==> src/rtl/i2c_bus_arbiter_pkg.sv <==
// Shared constants, FSM state type and helpers for the I2C bus arbiter.
package i2c_bus_arbiter_pkg;

    localparam int unsigned I2C_ADDR_W = 7;
    localparam int unsigned I2C_DATA_W = 8;

    typedef enum logic [2:0] {
        IDLE,
        START,
        XFER,
        LOAD,
        STOP,
        DONE
    } arb_state_t;

    // A requested length of zero still moves one byte.
    function automatic int unsigned eff_len(input int unsigned len);
        return (len == 0) ? 1 : len;
    endfunction

endpackage

==> src/rtl/i2c_bus_arbiter_if.sv <==
// Requester-side and i2c_master-side signals of the arbiter.
// The master modport is the arbiter's view; slave is the surrounding logic.
interface i2c_bus_arbiter_if #(
    parameter int unsigned NUM_REQ = 4,
    parameter int unsigned LEN_W   = 4
) ();
    import i2c_bus_arbiter_pkg::*;

    logic [NUM_REQ-1:0]            req_valid;
    logic [NUM_REQ-1:0]            req_rw;
    logic [NUM_REQ*I2C_ADDR_W-1:0] req_addr;
    logic [NUM_REQ*LEN_W-1:0]      req_len;
    logic [NUM_REQ*I2C_DATA_W-1:0] req_wdata;
    logic [NUM_REQ-1:0]            gnt;
    logic [NUM_REQ-1:0]            wdata_pop;
    logic [NUM_REQ-1:0]            xfer_done;
    logic [NUM_REQ-1:0]            xfer_nack;

    logic                          m_start;
    logic                          m_stop;
    logic                          m_rw;
    logic [I2C_ADDR_W-1:0]         m_addr;
    logic [I2C_DATA_W-1:0]         m_wdata;
    logic                          m_idle;
    logic                          m_byte_done;
    logic                          m_nack;

    modport master (
        input  req_valid, req_rw, req_addr, req_len, req_wdata,
        input  m_idle, m_byte_done, m_nack,
        output gnt, wdata_pop, xfer_done, xfer_nack,
        output m_start, m_stop, m_rw, m_addr, m_wdata
    );

    modport slave (
        output req_valid, req_rw, req_addr, req_len, req_wdata,
        output m_idle, m_byte_done, m_nack,
        input  gnt, wdata_pop, xfer_done, xfer_nack,
        input  m_start, m_stop, m_rw, m_addr, m_wdata
    );

endinterface

==> src/rtl/i2c_bus_arbiter_rr_arbiter.sv <==
// Combinational round-robin pick: the first requester after ptr (wrapping) wins.
module rr_arbiter #(
    parameter int unsigned N     = 4,
    parameter int unsigned IDX_W = $clog2(N)
) (
    input  logic [N-1:0]     req,
    input  logic [IDX_W-1:0] ptr,
    output logic [N-1:0]     gnt,
    output logic [IDX_W-1:0] idx
);

    // Scan N positions starting just past the last winner.
    always_comb begin
        logic found;
        int unsigned j;
        gnt   = '0;
        idx   = '0;
        found = 1'b0;
        j     = 0;
        for (int unsigned i = 1; i <= N; i++) begin
            j = (32'(ptr) + i) % N;
            if (!found && req[j]) begin
                found  = 1'b1;
                gnt[j] = 1'b1;
                idx    = IDX_W'(j);
            end
        end
    end

endmodule

==> src/rtl/i2c_bus_arbiter.sv <==
// Round-robin sharing of one i2c_master between NUM_REQ requesters, with
// per-transaction sequencing, byte counting and NACK/timeout reporting.
module i2c_bus_arbiter
    import i2c_bus_arbiter_pkg::*;
#(
    parameter int unsigned NUM_REQ = 4,
    parameter int unsigned LEN_W   = 4,
    parameter int unsigned TIMEOUT = 1024
) (
    input logic             clk,
    input logic             reset,
    i2c_bus_arbiter_if.master bus
);

    localparam int unsigned IDX_W = $clog2(NUM_REQ);
    localparam int unsigned TMO_W = $clog2(TIMEOUT);

    arb_state_t            state;
    logic [IDX_W-1:0]      idx;
    logic [IDX_W-1:0]      ptr;
    logic [LEN_W-1:0]      remaining;
    logic [TMO_W-1:0]      tmo;
    logic                  nack_flag;

    logic [NUM_REQ-1:0]    gnt_q;
    logic [NUM_REQ-1:0]    pop_q;
    logic [NUM_REQ-1:0]    done_q;
    logic [NUM_REQ-1:0]    nack_q;
    logic                  start_q;
    logic                  stop_q;
    logic                  rw_q;
    logic [I2C_ADDR_W-1:0] addr_q;
    logic [I2C_DATA_W-1:0] wdata_q;

    logic [NUM_REQ-1:0]    win_gnt;
    logic [IDX_W-1:0]      win_idx;
    logic [LEN_W-1:0]      win_len;
    logic [I2C_ADDR_W-1:0] win_addr;
    logic [I2C_DATA_W-1:0] win_wdata;
    logic [I2C_DATA_W-1:0] cur_wdata;

    rr_arbiter #(
        .N     (NUM_REQ),
        .IDX_W (IDX_W)
    ) u_rr_arbiter (
        .req (bus.req_valid),
        .ptr (ptr),
        .gnt (win_gnt),
        .idx (win_idx)
    );

    assign win_len   = bus.req_len[32'(win_idx)*LEN_W +: LEN_W];
    assign win_addr  = bus.req_addr[32'(win_idx)*I2C_ADDR_W +: I2C_ADDR_W];
    assign win_wdata = bus.req_wdata[32'(win_idx)*I2C_DATA_W +: I2C_DATA_W];
    assign cur_wdata = bus.req_wdata[32'(idx)*I2C_DATA_W +: I2C_DATA_W];

    // Transaction sequencer; every output is a register updated here.
    always_ff @(posedge clk or posedge reset) begin
        if (reset) begin
            state     <= IDLE;
            idx       <= '0;
            ptr       <= IDX_W'(NUM_REQ - 1);
            remaining <= '0;
            tmo       <= '0;
            nack_flag <= 1'b0;
            gnt_q     <= '0;
            pop_q     <= '0;
            done_q    <= '0;
            nack_q    <= '0;
            start_q   <= 1'b0;
            stop_q    <= 1'b0;
            rw_q      <= 1'b0;
            addr_q    <= '0;
            wdata_q   <= '0;
        end else begin
            start_q <= 1'b0;
            pop_q   <= '0;
            done_q  <= '0;
            nack_q  <= '0;
            unique case (state)
                IDLE: begin
                    if (bus.m_idle && |bus.req_valid) begin
                        idx       <= win_idx;
                        gnt_q     <= win_gnt;
                        rw_q      <= bus.req_rw[win_idx];
                        addr_q    <= win_addr;
                        remaining <= LEN_W'(eff_len(32'(win_len)));
                        wdata_q   <= win_wdata;
                        state     <= START;
                    end
                end
                START: begin
                    start_q <= 1'b1;
                    stop_q  <= (remaining == LEN_W'(1));
                    tmo     <= '0;
                    state   <= XFER;
                end
                XFER: begin
                    // A byte completion in the same cycle as expiry wins over the timeout.
                    if (bus.m_byte_done) begin
                        if (bus.m_nack) begin
                            nack_flag <= 1'b1;
                            stop_q    <= 1'b1;
                            state     <= STOP;
                        end else if (remaining == LEN_W'(1)) begin
                            stop_q <= 1'b1;
                            state  <= STOP;
                        end else begin
                            remaining <= remaining - 1'b1;
                            stop_q    <= (remaining == LEN_W'(2));
                            pop_q     <= rw_q ? '0 : gnt_q;
                            tmo       <= '0;
                            state     <= LOAD;
                        end
                    end else if (tmo == TMO_W'(TIMEOUT - 1)) begin
                        nack_flag <= 1'b1;
                        stop_q    <= 1'b1;
                        state     <= STOP;
                    end else begin
                        tmo <= tmo + 1'b1;
                    end
                end
                LOAD: begin
                    // Requester presented the next byte while wdata_pop was high.
                    wdata_q <= cur_wdata;
                    state   <= XFER;
                end
                STOP: begin
                    // Done/nack pulse during DONE gives the requester a cycle to drop
                    // req_valid before the next arbitration.
                    if (bus.m_idle) begin
                        stop_q    <= 1'b0;
                        done_q    <= gnt_q;
                        nack_q    <= nack_flag ? gnt_q : '0;
                        gnt_q     <= '0;
                        ptr       <= idx;
                        nack_flag <= 1'b0;
                        state     <= DONE;
                    end
                end
                DONE: begin
                    state <= IDLE;
                end
                default: begin
                    state <= IDLE;
                end
            endcase
        end
    end

    assign bus.gnt       = gnt_q;
    assign bus.wdata_pop = pop_q;
    assign bus.xfer_done = done_q;
    assign bus.xfer_nack = nack_q;
    assign bus.m_start   = start_q;
    assign bus.m_stop    = stop_q;
    assign bus.m_rw      = rw_q;
    assign bus.m_addr    = addr_q;
    assign bus.m_wdata   = wdata_q;

endmodule

==> src/flat_wrapper.sv <==
// flat-port wrapper written by rule: the top's interface ports become plain ports
module i2c_bus_arbiter_flat import i2c_bus_arbiter_pkg::*;
#(
    parameter int unsigned NUM_REQ = 4,
    parameter int unsigned LEN_W   = 4,
    parameter int unsigned TIMEOUT = 1024
)
  (clk, reset, bus_req_valid, bus_req_rw, bus_req_addr, bus_req_len, bus_req_wdata, bus_m_idle, bus_m_byte_done, bus_m_nack, bus_gnt, bus_wdata_pop, bus_xfer_done, bus_xfer_nack, bus_m_start, bus_m_stop, bus_m_rw, bus_m_addr, bus_m_wdata);
  i2c_bus_arbiter_if #(.NUM_REQ(NUM_REQ), .LEN_W(LEN_W)) bus_i ();
  input logic clk;
  input logic reset;
  input wire logic [$bits(bus_i.req_valid)-1:0] bus_req_valid;
  input wire logic [$bits(bus_i.req_rw)-1:0] bus_req_rw;
  input wire logic [$bits(bus_i.req_addr)-1:0] bus_req_addr;
  input wire logic [$bits(bus_i.req_len)-1:0] bus_req_len;
  input wire logic [$bits(bus_i.req_wdata)-1:0] bus_req_wdata;
  input wire logic [$bits(bus_i.m_idle)-1:0] bus_m_idle;
  input wire logic [$bits(bus_i.m_byte_done)-1:0] bus_m_byte_done;
  input wire logic [$bits(bus_i.m_nack)-1:0] bus_m_nack;
  output wire logic [$bits(bus_i.gnt)-1:0] bus_gnt;
  output wire logic [$bits(bus_i.wdata_pop)-1:0] bus_wdata_pop;
  output wire logic [$bits(bus_i.xfer_done)-1:0] bus_xfer_done;
  output wire logic [$bits(bus_i.xfer_nack)-1:0] bus_xfer_nack;
  output wire logic [$bits(bus_i.m_start)-1:0] bus_m_start;
  output wire logic [$bits(bus_i.m_stop)-1:0] bus_m_stop;
  output wire logic [$bits(bus_i.m_rw)-1:0] bus_m_rw;
  output wire logic [$bits(bus_i.m_addr)-1:0] bus_m_addr;
  output wire logic [$bits(bus_i.m_wdata)-1:0] bus_m_wdata;
  assign bus_i.req_valid = bus_req_valid;
  assign bus_i.req_rw = bus_req_rw;
  assign bus_i.req_addr = bus_req_addr;
  assign bus_i.req_len = bus_req_len;
  assign bus_i.req_wdata = bus_req_wdata;
  assign bus_i.m_idle = bus_m_idle;
  assign bus_i.m_byte_done = bus_m_byte_done;
  assign bus_i.m_nack = bus_m_nack;
  assign bus_gnt = bus_i.gnt;
  assign bus_wdata_pop = bus_i.wdata_pop;
  assign bus_xfer_done = bus_i.xfer_done;
  assign bus_xfer_nack = bus_i.xfer_nack;
  assign bus_m_start = bus_i.m_start;
  assign bus_m_stop = bus_i.m_stop;
  assign bus_m_rw = bus_i.m_rw;
  assign bus_m_addr = bus_i.m_addr;
  assign bus_m_wdata = bus_i.m_wdata;
  i2c_bus_arbiter #(.NUM_REQ(NUM_REQ), .LEN_W(LEN_W), .TIMEOUT(TIMEOUT)) u_core (.clk(clk), .reset(reset), .bus(bus_i));
endmodule
==> config.mk <==
export PLATFORM = asap7
export DESIGN_NAME = i2c_bus_arbiter_flat
export DESIGN_NICKNAME = d
export VERILOG_FILES = /design/src/rtl/i2c_bus_arbiter_pkg.sv /design/src/rtl/i2c_bus_arbiter_if.sv /design/src/rtl/i2c_bus_arbiter_rr_arbiter.sv /design/src/rtl/i2c_bus_arbiter.sv /design/src/flat_wrapper.sv
export SDC_FILE = /design/constraint.sdc
export NUM_CORES = 1
export LEC_CHECK = 0
export BUFFER_PORTS_ARGS = -buffer_cell BUFx2_ASAP7_75t_R
export CAP_MARGIN = 20
export CORE_ASPECT_RATIO = 1.2
export CORE_MARGIN = 1
export CORE_UTILIZATION = 49
export CORNER = TC
export DETAILED_ROUTE_END_ITERATION = 7
export HOLD_SLACK_MARGIN = 3.0
export PLACE_DENSITY_LB_ADDON = 0.05
export SLEW_MARGIN = 20
export SYNTH_ARGS = -nofsm -noshare
export SYNTH_HDL_FRONTEND = slang
export SYNTH_SLANG_ARGS = --single-unit
==> constraint.sdc <==
# times in ps, capacitances in fF
create_clock -name clk -period 290 [get_ports clk]
set_input_delay 14.5 -clock clk [delete_from_list [all_inputs] [get_ports clk]]
set_output_delay 14.5 -clock clk [all_outputs]
set_load 10 [all_outputs]
# Word level (Yosys, flattened, before mapping)

Index checks and enable logic that the tools add are counted.
Widths: inputs -> output; s select.

Flip-flop bits (word level): 56
Output and inout bits: 34
Word-level logic and storage cells: 157

Add/subtract/negate cells: 6
Multiply operators: 1
Order comparisons: 9
Equality and inequality tests: 17
Shift operators: 4
Mux-type cells: 72
Bitwise operators: 3
Reduce and logical (&&, ||, !) cells: 30

Operators with widths:

| cell                  | number |
|---|---|
| $mux 4                | 21 |
| $shiftx 32x6->8       | 2 |
| $mux 10               | 4 |
| $shiftx 28x6->7       | 1 |
| $mux 1                | 20 |
| $pmux 10 s2           | 1 |
| $mux 3                | 6 |
| $pmux 4 s2            | 2 |
| $pmux 8 s2            | 1 |
| $shiftx 16x5->4       | 1 |
| $lt 2x3->1 const B    | 5 |
| $ne 3x3->1 const B    | 4 |
| $or 4x4->4            | 3 |
| $pmux 3 s4            | 1 |
| $add 10x1->10 const B | 1 |
| $bmux 1 s2            | 5 |
| $eq 10x10->1 const B  | 1 |
| $reduce_bool 2->1     | 5 |
| $reduce_and 3->1      | 3 |
| $demux 1 s2           | 4 |
| $ge 2x1->1 const B    | 4 |
| $logic_and 1x1->1     | 8 |
| $mux 2                | 4 |
| $mux 8                | 1 |
| other kinds (23)      | 34 |

# Depth between registers and ports, before layout

Gate-level depths: netlist of run 1.

Depth in word-level cells: 18
Depth in mapped cells: 10
Mapped depth without buffers: 7

# By module

Synthesis of run 1 repeated with hierarchy kept, for this count alone.

Cell total of the unflattened synthesis: 495
Area total of the unflattened synthesis: 59.005 µm²

Modules (own cells, without submodules):

| module          | times used | cells each | area an instance (µm²) |
|---|---|---|---|
| i2c_bus_arbiter | 1          | 464        | 55.958 |
| rr_arbiter      | 1          | 31         | 3.047 |

# Least setup slack after synthesis of run 1

Ideal clock, no wire load.

Path kind: register to register
Start: reg u_core.tmo[1]
End: reg u_core.stop_q (netlist: u_core.bus.m_stop)
Setup time: 26.9 ps
Arrival: 298.2 ps
Required time: 263.1 ps
Setup slack: -35.1 ps
Stages on the path, launching flop included: 9
Path buffers: 1
Cell sequence: DFFASRHQNx1 -> OR5x1 -> OR3x1 -> OAI21x1 -> BUFx3 -> OA211x2 -> AND3x1 -> INVx1 -> OAI21x1

Word-level cells in the longest chain between the ends: 3

Ends and longest elaborated chain:

| what                              | RTL line               | text |
|---|---|---|
| start: declaration                | i2c_bus_arbiter.sv:22  | `logic [TMO_W-1:0] tmo;` |
| start signal: assignment          | i2c_bus_arbiter.sv:120 | `tmo <= tmo + 1'b1;` |
| $eq 10x10->1                      | i2c_bus_arbiter.sv:115 | `end else if (tmo == TMO_W'(TIMEOUT - 1)) begin` |
| $ne 3x2->1 (no source line)       | n/a                    |  |
| $reduce_and 3->1 (no source line) | n/a                    |  |
| end signal: assignment            | i2c_bus_arbiter.sv:94  | `stop_q <= (remaining == LEN_W'(1));` |
| end signal: assignment            | i2c_bus_arbiter.sv:110 | `stop_q <= (remaining == LEN_W'(2));` |
| end: declaration                  | i2c_bus_arbiter.sv:30  | `logic stop_q;` |

No other way between the ends.
A chain may end at the register's enable or synchronous reset.

# Worst setup path in the final report of run 1

Start: reg u_core.ptr[0]
End: reg u_core.remaining[0]

Word-level cells in the longest chain between the ends: 18
Elaborated cells on any way between the ends: 30
Those cells by class: add/sub (4); shift (1); mux (18); reduce/logical (7)

Ends and longest elaborated chain:

| what                         | RTL line                         | text |
|---|---|---|
| start: declaration           | i2c_bus_arbiter.sv:20            | `logic [IDX_W-1:0] ptr;` |
| start signal: assignment     | i2c_bus_arbiter.sv:62            | `ptr <= IDX_W'(NUM_REQ - 1);` |
| start signal: assignment     | i2c_bus_arbiter.sv:136           | `ptr <= idx;` |
| $add 2x1->2                  | i2c_bus_arbiter_rr_arbiter.sv:21 | `j = (32'(ptr) + i) % N;` |
| $bmux 1 s2                   | i2c_bus_arbiter_rr_arbiter.sv:22 | `if (!found && req[j]) begin` |
| $mux 1 (not written as such) | i2c_bus_arbiter_rr_arbiter.sv:22 |  |
| $mux 1                       | i2c_bus_arbiter_rr_arbiter.sv:22 |  |
| $logic_not 1->1              | i2c_bus_arbiter_rr_arbiter.sv:22 |  |
| $logic_and 1x1->1            | i2c_bus_arbiter_rr_arbiter.sv:22 |  |
| $mux 1                       | i2c_bus_arbiter_rr_arbiter.sv:22 |  |
| $logic_not 1->1              | i2c_bus_arbiter_rr_arbiter.sv:22 |  |
| [2 not listed]               | n/a                              |  |
| $logic_not 1->1              | i2c_bus_arbiter_rr_arbiter.sv:22 |  |
| $logic_and 1x1->1            | i2c_bus_arbiter_rr_arbiter.sv:22 |  |
| $mux 2 (*)                   | i2c_bus_arbiter_rr_arbiter.sv:22 |  |
| $shiftx 16x5->4 (*)          | i2c_bus_arbiter.sv:52            | `assign win_len = bus.req_len[32'(win_idx)*LEN_W +: LEN_W];` |
| $logic_not 4->1              | i2c_bus_arbiter_pkg.sv:18        | `return (len == 0) ? 1 : len;` |
| $mux 4 (*)                   | i2c_bus_arbiter_pkg.sv:18        |  |
| $mux 4 (*)                   | i2c_bus_arbiter.sv:82            | `if (bus.m_idle && \|bus.req_valid) begin` |
| $pmux 4 s2 (*)               | i2c_bus_arbiter.sv:80            | `unique case (state)` |
| end signal: assignment       | i2c_bus_arbiter.sv:87            | `remaining <= LEN_W'(eff_len(32'(win_len)));` |
| end signal: assignment       | i2c_bus_arbiter.sv:109           | `remaining <= remaining - 1'b1;` |
| end: declaration             | i2c_bus_arbiter.sv:21            | `logic [LEN_W-1:0] remaining;` |

Mark *: on every way between the ends. The rest lies on a longest branch, timed or not. The select of a mux whose other input is x is not followed.

==> flow_metrics.py, run 1 <==
metrics = {
    "global_route": {
        "gr-total-overflow": 0,
        "grt_pass1_vias": 5292,
        "track_usage_pct": 10.30,
        "grt_pass1_wl_um": 2329,
        "grt_max_degree": 28,
    },
    "logic_synthesis": {
        "postSynthCellCount": 485,
        "synth_area_um2": 59.62,
        "synth_cell_types": 34,
        "async_flop_share_pct": 100.0,
        "yosysTopAreaCell": "DFFASRHQNx1",
        "synth_top_area_share_pct": 35.61,
        "syn_area_per_cell_um2": 0.1229,
        "yosys_warnings": 1,
        "ys.flop_type": "DFFASRHQNx1",
        "synth_area_leaders": "DFFASRHQNx1 36%, AO21x1 7.9%, OA211x2 5.9%",
        "ys_ff_latch": 56,
        "yosysSeqAreaShare_pct": 35.61,
    },
    "job": {
        "maxCapViolCount": 0,
    },
    "routing": {
        "m4_length_um": 138,
        "first_pass_iters": 4,
        "finalWirelength_um": 1430,
        "drtIter0Drc": 104,
        "vias_per_cell": 6.427,
        "route.m3.wl_um": 723,
        "drt-m2-wl_um": 495,
        "drc": 0,
        "vias": 5341,
        "wire_per_inst_um": 1.721,
        "antenna_left": 0,
    },
    "cts": {
        "htree_levels": 2,
        "clk_latency_ps": 62,
        "cts_tree": "built",
        "root_buffer": "BUFx4",
        "cts_buffer_depth": 2,
        "clk_pin_slew_ps": 35,
        "clock-sinks": 56,
        "cts_buffers": 5,
    },
    "sta": {
        "slew_headroom_pct": 61.98,
        "finalHoldViolations": 0,
        "finalSetupViolations": 19,
        "timing.fmax_mhz": 3293,
        "worst_pin_slew_ps": 121.7,
        "tns_ps": -111.1,
        "rsz0062_at_grt": "yes",
        "slew_violations": 0,
        "fin_crit_sh_pct": 104.7,
        "finalCriticalPeriod_ps": 303.7,
        "timing.hold.ws_ps": 4.961,
        "finalWorstSetupSlack_ps": -13.71,
        "skew_ps": 5.646,
    },
    "critical_path": {
        "crit_chain": "AND2x2 -> OA31x2 -> OAI21x1 -> BUFx3 -> AO221x1 -> OAI21x1 -> AND3x1 -> AO21x2",
        "slowest_stage": "DFFASRHQNx1",
        "path_class": "flop to flop",
        "cp.required_ps": 336,
        "cp_max_fo": 8,
        "critical-path-top-delay-family": "compound AO/OA/AOI/OAI gates",
        "cp-end-kind": "flop",
        "cp_data_arrival_time_ps": 350,
        "max_stage_delay_ps": 68,
        "startpoint_type": "flop",
        "cp_num_buf_inv": 1,
        "cp_common_cell": "OAI21x1",
    },
    "layout": {
        "final_nets": 831,
        "num_antenna_cells": 0,
        "nFillCells": 698,
        "drive_gt1_share_pct": 46.84,
        "syn_to_final_growth_pct": 36.61,
        "final_area_um2": 81.44,
    },
    "die": {
        "fp.dieW_um": 12.07,
        "initial_core_util_pct": 50.23,
        "core_um2": 118.7,
        "placementRows": 44,
        "io_pins": 123,
        "die_h_um": 14.08,
        "die_area_um2": 170.0,
    },
    "placement": {
        "place_area_um2": 75.76,
        "hpwl_um": 1092,
        "port_buffers": 122,
        "pre_cts_slack_ps": -12.05,
        "place.gp.congestion": 0.5368,
    },
    "power": {
        "powerDensity_nw_per_um2": 19550,
        "leakage_nw": 62.27,
        "vdd_drop_max_v": 0.006315,
    },
    "worst_hold_path": {
        "hold_class": "input pin to flop",
    },
    "status": {
        "status": "complete, but fails checks",
        "violations": "setup timing",
    },
}
-- through the flow --
step                std cells  utilization (%)  power, mW
floorplan                 540                -      1.214
global placement          767            63.83      1.406
detailed placement        767            63.83      1.416
CTS                       824            68.02      1.571
global route              831            68.62      1.651
finish                    831            68.62      1.592
-- per-layer routing --
metal	vias up	part of all wire, %	global-route usage [%]
M6	0	0	0
M7	-	0	0
M3	325	51	22.26
M5	0	5.1	3.868
M1	2120	-	-
M4	66	9.7	3.479
M2	2830	35	20.51
-- registers in the layout (all words and copies together), names as in the netlist --
name                  cells
u_core.bus.wdata_pop      4
u_core.bus.m_addr         7
u_core.bus.xfer_nack      4
u_core.bus.m_stop         1
u_core.tmo               10
u_core.idx                2
u_core.bus.xfer_done      4
u_core.ptr                2
u_core.bus.gnt            4
u_core.nack_flag          1
u_core.state              3
u_core.bus.m_wdata        8
u_core.remaining          4
u_core.bus.m_start        1
u_core.bus.m_rw           1
-- repair_timing --
action,CTS,global route
gates resized for setup,6,3
setup buffers,4,4
endpoints found under the setup margin,23,24
endpoints found under the hold margin,47,1
hold buffers,43,2
gates cloned,2,1
pin swaps,16,17
-- final timing paths --
| kind | slack, ps | cells past startpoint | end | from |
|---|---|---|---|---|
| max | -14 | 8 | u_core.remaining[0]$_DFFE_PP0P_ | u_core.ptr[0]$_DFFE_PP1P_ |
| min | 5 | 5 | u_core.bus.m_addr[4]$_DFFE_PP0P_ | bus_req_addr[18] |
| max reg2reg | -14 | 8 | u_core.remaining[0]$_DFFE_PP0P_ | u_core.ptr[0]$_DFFE_PP1P_ |
| min reg2reg | 54 | 1 | u_core.bus.m_stop$_DFFE_PP0P_ | u_core.bus.m_stop$_DFFE_PP0P_ |
| max in group asynchronous | 192 | 5 | u_core.idx[0]$_DFFE_PP0P_ | reset |
| min in group asynchronous | 7 | 4 | u_core.bus.m_stop$_DFFE_PP0P_ | reset |
-- synthesized netlist by cell type, drive strengths merged, types with 5 or more instances --
cell and instances:
NAND2 39, OA21 23, DFFASRHQN 56, AND2 40
AO221 13, AO21 55, BUF 28, AOI21 12
INV 71, OR2 17, OAI21 24, OA211 30
OR3 23, AND4 5, AND3 30
-- cell usage in the layout, fill, tap and decap left out, types with 13 or more instances in the layout --
cell / netlist / final
OA21x2: 23 / 24
NAND2x1: 39 / 39
OR2x2: 16 / 16
BUFx3: 8 / 44
INVx1: 70 / 69
OR3x1: 23 / 23
BUFx2: 17 / 167
AND3x1: 29 / 29
AO221x1: 13 / 13
TIEHIx1: 1 / 56
AND2x2: 39 / 38
OA211x2: 30 / 30
OAI21x1: 24 / 24
AO21x1: 54 / 53
DFFASRHQNx1: 56 / 56
-- worst register-to-register path: stages (launching register included) --
cell and delay (ps):
DFFASRHQNx1 68, AND2x2 25, OA31x2 36, OAI21x1 30, BUFx3 33, AO221x1 34, OAI21x1 13, AND3x1 28
AO21x2 20
-- cell type report --
| cell class | instances | area, µm² | share of cell area, % |
|---|---|---|---|
| multi-input combinational | 330 | 33.14 | 40.69 |
| sequential | 56 | 21.23 | 26.07 |
| timing repair buffer | 222 | 17.83 | 21.89 |
| inverter | 71 | 3.193 | 3.921 |
| tap | 88 | 2.566 | 3.151 |
| tie | 56 | 2.449 | 3.008 |
| clock inverter | 3 | 0.5249 | 0.6445 |
| clock buffer | 5 | 0.5103 | 0.6266 |
-- where the power goes --
part / switching, mW / total, mW / internal, mW
registers: 0.0424 / 0.336 / 0.293
logic: 0.624 / 1.13 / 0.511
clock network: 0.0829 / 0.122 / 0.0389
total: 0.749 / 1.59 / 0.843
-- kinds of logic (layout without fill, tap and decap cells) --
logic type / count (synthesis) / count (layout) / synth area share, %
AND/OR/NAND/NOR: 160 / 160 / 23.94
other: 1 / 56 / 0.07337
flip-flops: 56 / 56 / 35.61
buffers and inverters: 99 / 301 / 9.195
XOR/XNOR: 1 / 1 / 0.2690
AO/OA/AOI/OAI: 168 / 169 / 30.91
Power figures use the tool's default switching activity.
==> inputs of run 2 (changes only) <==
--- a/config.mk
+++ b/config.mk
@@ -9,7 +9,7 @@
 export CAP_MARGIN = 20
 export CORE_ASPECT_RATIO = 1.2
 export CORE_MARGIN = 1
-export CORE_UTILIZATION = 49
+export CORE_UTILIZATION = 50
 export CORNER = TC
 export DETAILED_ROUTE_END_ITERATION = 7
 export HOLD_SLACK_MARGIN = 3.0
==> constraint.sdc (replaced) <==
# times in ps, capacitances in fF
create_clock -name clk -period 285 [get_ports clk]
set_input_delay 14.25 -clock clk [delete_from_list [all_inputs] [get_ports clk]]
set_output_delay 14.25 -clock clk [all_outputs]
set_load 10 [all_outputs]
==> run 2 against run 1 <==
The run still ends with setup timing unresolved. Routed wire length up 1.2%. Sequential power grew 1%. Largest cell class unchanged. Power rose by 2.2%. Via count is 0.17% lower. Final cell count is 0.12% lower. Critical endpoint is now u_core.bus.m_wdata[4]$_DFFE_PP0P_. Fmax grew 1.7%. Clock skew is 0.34 ps lower. Combinational power about the same. Highest routed layer unchanged.
==> flow_metrics.py, run 2 (same netlist as run 1, synthesis figures left out) <==
metrics = {
    "status": {
        "status": "complete, but fails checks",
        "violations": "setup timing",
    },
    "critical_path": {
        "r2r_start": "u_core.ptr[1]$_DFFE_PP1P_",
        "cp.required_ps": 329,
        "path_class": "flop to flop",
        "cp_max_fo": 11,
        "reg2regPathDepth": 9,
        "reg2reg_slack_ps": -14,
        "cp_data_arrival_time_ps": 343,
        "setup.worst_path.start": "u_core.ptr[1]$_DFFE_PP1P_",
        "r2r_end": "u_core.bus.m_wdata[4]$_DFFE_PP0P_",
        "cp-end-kind": "flop",
        "startpoint_type": "flop",
    },
    "cts": {
        "htree_levels": 2,
        "clock-sinks": 56,
        "clk_latency_ps": 61,
        "cts_buffer_depth": 2,
        "root_buffer": "BUFx4",
        "clk_pin_slew_ps": 35,
        "cts_tree": "built",
        "cts_buffers": 5,
    },
    "placement": {
        "dp.cells": 769,
        "place_area_um2": 76.05,
        "port_buffers": 122,
        "place.gp.congestion": 0.5498,
        "pre_cts_slack_ps": -16.13,
        "hpwl_um": 1085,
    },
    "sta": {
        "finalHoldViolations": 0,
        "fin_crit_sh_pct": 104.8,
        "slew_violations": 0,
        "finalCriticalPeriod_ps": 298.7,
        "finalSetupViolations": 19,
        "finalWorstSetupSlack_ps": -13.69,
        "skew_ps": 5.306,
        "rsz0062_at_grt": "yes",
        "slew_headroom_pct": 58.97,
        "timing.fmax_mhz": 3348,
        "timing.hold.ws_ps": 3.411,
        "worst_pin_slew_ps": 131.3,
    },
    "global_route": {
        "track_usage_pct": 10.91,
        "gr-total-overflow": 0,
        "grt_max_degree": 30,
        "grt_pass1_wl_um": 2359,
        "grt_pass1_vias": 5287,
    },
    "layout": {
        "layout_commonest_cell": "BUFx2",
        "final_nets": 830,
        "fin_util_pct": 69.48,
        "layout.cells.non_filler": 830,
        "num_antenna_cells": 0,
        "nFillCells": 665,
        "largest_register_ffs": 10,
        "layout_common_cells": "165 x BUFx2, 69 x INVx1, 56 x DFFASRHQNx1, 56 x TIEHIx1, 54 x AO21x1",
        "final_area_um2": 82.01,
        "syn_to_final_growth_pct": 37.56,
        "regMostFlops": "u_core.tmo",
        "drive_gt1_share_pct": 46.63,
    },
    "power": {
        "vdd_drop_max_v": 0.006347,
        "leakage_nw": 63.55,
        "powerDensity_nw_per_um2": 19840,
    },
    "die": {
        "placementRows": 44,
        "io_pins": 123,
        "fp.dieW_um": 11.97,
        "die_area_um2": 167.1,
        "die_h_um": 13.96,
        "initial_core_util_pct": 50.51,
        "core_um2": 118.0,
    },
    "job": {
        "maxCapViolCount": 0,
    },
    "routing": {
        "wire_per_inst_um": 1.743,
        "drc": 0,
        "vias_per_cell": 6.424,
        "drtIter0Drc": 115,
        "antenna_left": 0,
        "first_pass_iters": 4,
        "finalWirelength_um": 1447,
        "vias": 5332,
    },
    "worst_hold_path": {
        "hp-start": "bus_req_addr[11]",
        "whs_endpoint": "u_core.bus.m_addr[4]$_DFFE_PP0P_",
        "hold_class": "input pin to flop",
        "hold_depth": 5,
    },
}
[run 2: worst max path at each step]
stage,endpoint,slack [ps],cells after the start
global placement,u_core.bus.m_wdata[7]$_DFFE_PP0P_,-17,10
CTS,u_core.remaining[2]$_DFFE_PP0P_,-11,10
detailed placement,u_core.bus.m_wdata[7]$_DFFE_PP0P_,-16,10
global route,u_core.remaining[2]$_DFFE_PP0P_,-20,10
floorplan,u_core.bus.m_stop$_DFFE_PP0P_,-40,8
finish,u_core.bus.m_wdata[4]$_DFFE_PP0P_,-14,9
[run 2: stage by stage]
step | TNS, ps | power, mW
after floorplan | -352.8 | 1.238
after detailed placement | -236.6 | 1.444
final | -170.2 | 1.627
after global routing | -316.2 | 1.687
after CTS | -114.8 | 1.615
after global placement | -180.4 | 1.434
[run 2: layout make-up]
cell class	instances	area (µm²)	area share [%]
well taps	88	2.566	3.129
repair buffers	221	18.24	22.24
flip-flops and latches	56	21.23	25.88
clock buffers	5	0.5103	0.6222
inverters	71	3.193	3.893
multi-input cells	330	33.30	40.60
clock inverters	3	0.5249	0.6400
tie cells	56	2.449	2.987
[run 2: critical path, stage by stage (launching register included)]
cell and delay (ps):
DFFASRHQNx1 66, BUFx6f 26, INVx6 10, AND3x4 30, OA21x2 37, BUFx12f 25, AND2x2 21, OA21x2 20
AO21x1 15, AO221x1 27
[run 2: power breakdown]
group	switching, mW	internal, mW
Sequential	0.0426	0.298
Combinational	0.637	0.527
Clock	0.0831	0.0395
[run 2: layer usage]
metal	wire length, µm	global-route usage (%)	share of wire [%]
M2	459	21.55	32
M3	772	23.89	53
M4	148	3.848	10
M5	67	3.545	4.6
M6	0	0	0
M7	0	0	0
[run 2: what timing repair did]
item                                   CTS  global route
setup buffers                            4             2
pin swaps                                2             8
setup endpoints to repair               31            23
gates cloned                             4             1
resized for setup                       17             2
hold buffers                            39             3
endpoints found under the hold margin   50             2
==> inputs of run 3 (changes only) <==
--- a/config.mk
+++ b/config.mk
@@ -11,7 +11,9 @@
 export CORE_MARGIN = 1
 export CORE_UTILIZATION = 50
 export CORNER = TC
+export CTS_BUF_LIST = BUFx4_ASAP7_75t_R BUFx8_ASAP7_75t_R
 export DETAILED_ROUTE_END_ITERATION = 7
+export GPL_TIMING_DRIVEN = 0
 export HOLD_SLACK_MARGIN = 3.0
 export PLACE_DENSITY_LB_ADDON = 0.05
 export SLEW_MARGIN = 20
==> run 3 against run 2 <==
The flow still finishes with violations (setup timing). Fmax is 2.8% lower. Final area grew 0.46%. Clock skew shrank 0.65 ps. Sequential share of layout area shrank 0.12 points. Final cell count is 0.60% higher. Register-to-register slack got worse by 8 ps. Non-clock buffer count up 5. Clock-buffer cell count unchanged. Power increased by 2.2%. Clock power is essentially flat. Largest power group unchanged.
==> flow_metrics.py, run 3 (same netlist as run 1, synthesis figures left out) <==
metrics = {
    "status": {
        "status": "complete, but fails checks",
        "violations": "setup timing",
    },
    "global_route": {
        "grt_pass1_wl_um": 2456,
        "grt_pass1_vias": 5305,
        "track_usage_pct": 11.44,
        "grt_max_degree": 22,
        "gr-total-overflow": 0,
    },
    "routing": {
        "finalWirelength_um": 1553,
        "drtIter0Drc": 105,
        "drc": 0,
        "first_pass_iters": 4,
        "vias": 5463,
        "antenna_left": 0,
        "route.m3.wl_um": 800,
        "vias_per_cell": 6.543,
        "drt-m2-wl_um": 502,
        "m4_length_um": 183,
        "wire_per_inst_um": 1.860,
    },
    "layout": {
        "final_nets": 835,
        "syn_to_final_growth_pct": 38.20,
        "layout_common_cells": "165 x BUFx2, 66 x INVx1, 56 x DFFASRHQNx1, 56 x TIEHIx1, 53 x AO21x1",
        "drive_gt1_share_pct": 47.66,
        "largest_register_ffs": 10,
        "num_antenna_cells": 0,
        "regMostFlops": "u_core.tmo",
        "layout_commonest_cell": "BUFx2",
    },
    "critical_path": {
        "cp_data_arrival_time_ps": 353,
        "cp.required_ps": 331,
        "startpoint_type": "flop",
        "path_class": "flop to flop",
        "cp_max_fo": 5,
        "cp-end-kind": "flop",
    },
    "cts": {
        "clock-sinks": 56,
        "root_buffer": "BUFx4",
        "cts_tree": "built",
        "cts_buffer_depth": 2,
        "cts_buffers": 5,
        "clk_pin_slew_ps": 34,
        "clk_latency_ps": 61,
        "htree_levels": 2,
    },
    "sta": {
        "skew_ps": 4.658,
        "finalHoldViolations": 0,
        "timing.hold.ws_ps": 2.703,
        "fin_crit_sh_pct": 107.8,
        "finalWorstSetupSlack_ps": -22.17,
        "rsz0062_at_grt": "yes",
        "finalSetupViolations": 21,
        "worst_pin_slew_ps": 82.11,
        "finalCriticalPeriod_ps": 307.2,
        "timing.fmax_mhz": 3256,
        "slew_violations": 0,
        "slew_headroom_pct": 74.34,
    },
    "placement": {
        "pre_cts_slack_ps": -59.37,
        "port_buffers": 119,
        "place.gp.congestion": 0.5300,
        "hpwl_um": 1125,
    },
    "die": {
        "fp.dieW_um": 11.97,
        "core_um2": 118.0,
        "die_area_um2": 167.1,
        "initial_core_util_pct": 50.51,
        "die_h_um": 13.96,
        "placementRows": 44,
        "io_pins": 123,
    },
    "power": {
        "powerDensity_nw_per_um2": 20180,
        "leakage_nw": 64.66,
        "vdd_drop_max_v": 0.007862,
    },
    "job": {
        "maxCapViolCount": 0,
    },
    "worst_hold_path": {
        "hold_class": "input pin to flop",
    },
}
run 3: worst paths after layout:
kind                                                        from                                 to  slack (ps)  cells past startpoint
worst max-delay path                   u_core.ptr[1]$_DFFE_PP1P_        u_core.bus.m_rw$_DFFE_PP0P_         -22                      9
worst min-delay path                            bus_req_addr[17]   u_core.bus.m_addr[3]$_DFFE_PP0P_           3                      5
worst max register to register         u_core.ptr[1]$_DFFE_PP1P_        u_core.bus.m_rw$_DFFE_PP0P_         -22                      9
worst min register to register  u_core.bus.m_addr[2]$_DFFE_PP0P_   u_core.bus.m_addr[2]$_DFFE_PP0P_          55                      1
max in group asynchronous                                  reset          u_core.ptr[1]$_DFFE_PP1P_         202                      6
min in group asynchronous                                  reset  u_core.bus.xfer_done[3]$_DFF_PP0_          12                      5
run 3: final cells by class:
class	instances	area [µm²]
fill	688	35.65
buffer	27	2.974
tie	56	2.449
multi-input combinational	330	33.37
timing repair buffer	199	15.76
clock buffer	5	0.5103
clock inverter	3	0.2770
tap	88	2.566
sequential	56	21.23
inverter	71	3.251
run 3: critical path, cell delays in order (launching register included):
cell	delay (ps)
DFFASRHQNx1	66
BUFx6f	26
AND2x4	20
AO21x1	23
AOI21x1	29
NAND2x2	21
BUFx6f	24
OA211x2	34
OR3x1	34
OAI21x1	10
run 3: per-stage QoR:
stage	instance area [µm²]	setup TNS [ps]	cells	utilization, %	power (mW)
3_5_place_dp	74.18	-1066	749	62.85	1.407
2_1_floorplan	62.46	-352.8	540	-	1.238
4_1_cts	80.66	-306.6	818	68.33	1.624
5_1_grt	82.39	-480.8	835	69.80	1.718
6_report	82.39	-340.8	835	69.80	1.663
3_3_place_gp	73.70	-985.4	747	62.44	1.395
run 3: repair_timing:
action,in CTS,in global routing
setup buffers,24,16
hold endpoints to repair,41,1
hold buffers,34,1
cloned,3,1
resized for setup,21,10
endpoints found under the setup margin,36,26
pin swaps,18,11
run 3: layer usage:
metal  global-route usage (%)  part of all wire (%)
M6                          0                     0
M2                      23.20                    32
M7                          0                     0
M3                      24.62                    52
M5                      3.594                   4.2
M4                      4.095                    12
run 3: where the power goes:
group,leakage [nW],internal [mW],switching [mW]
Clock,0.929,0.0380,0.0823
Sequential,8.90,0.298,0.0527
Combinational,54.8,0.543,0.648
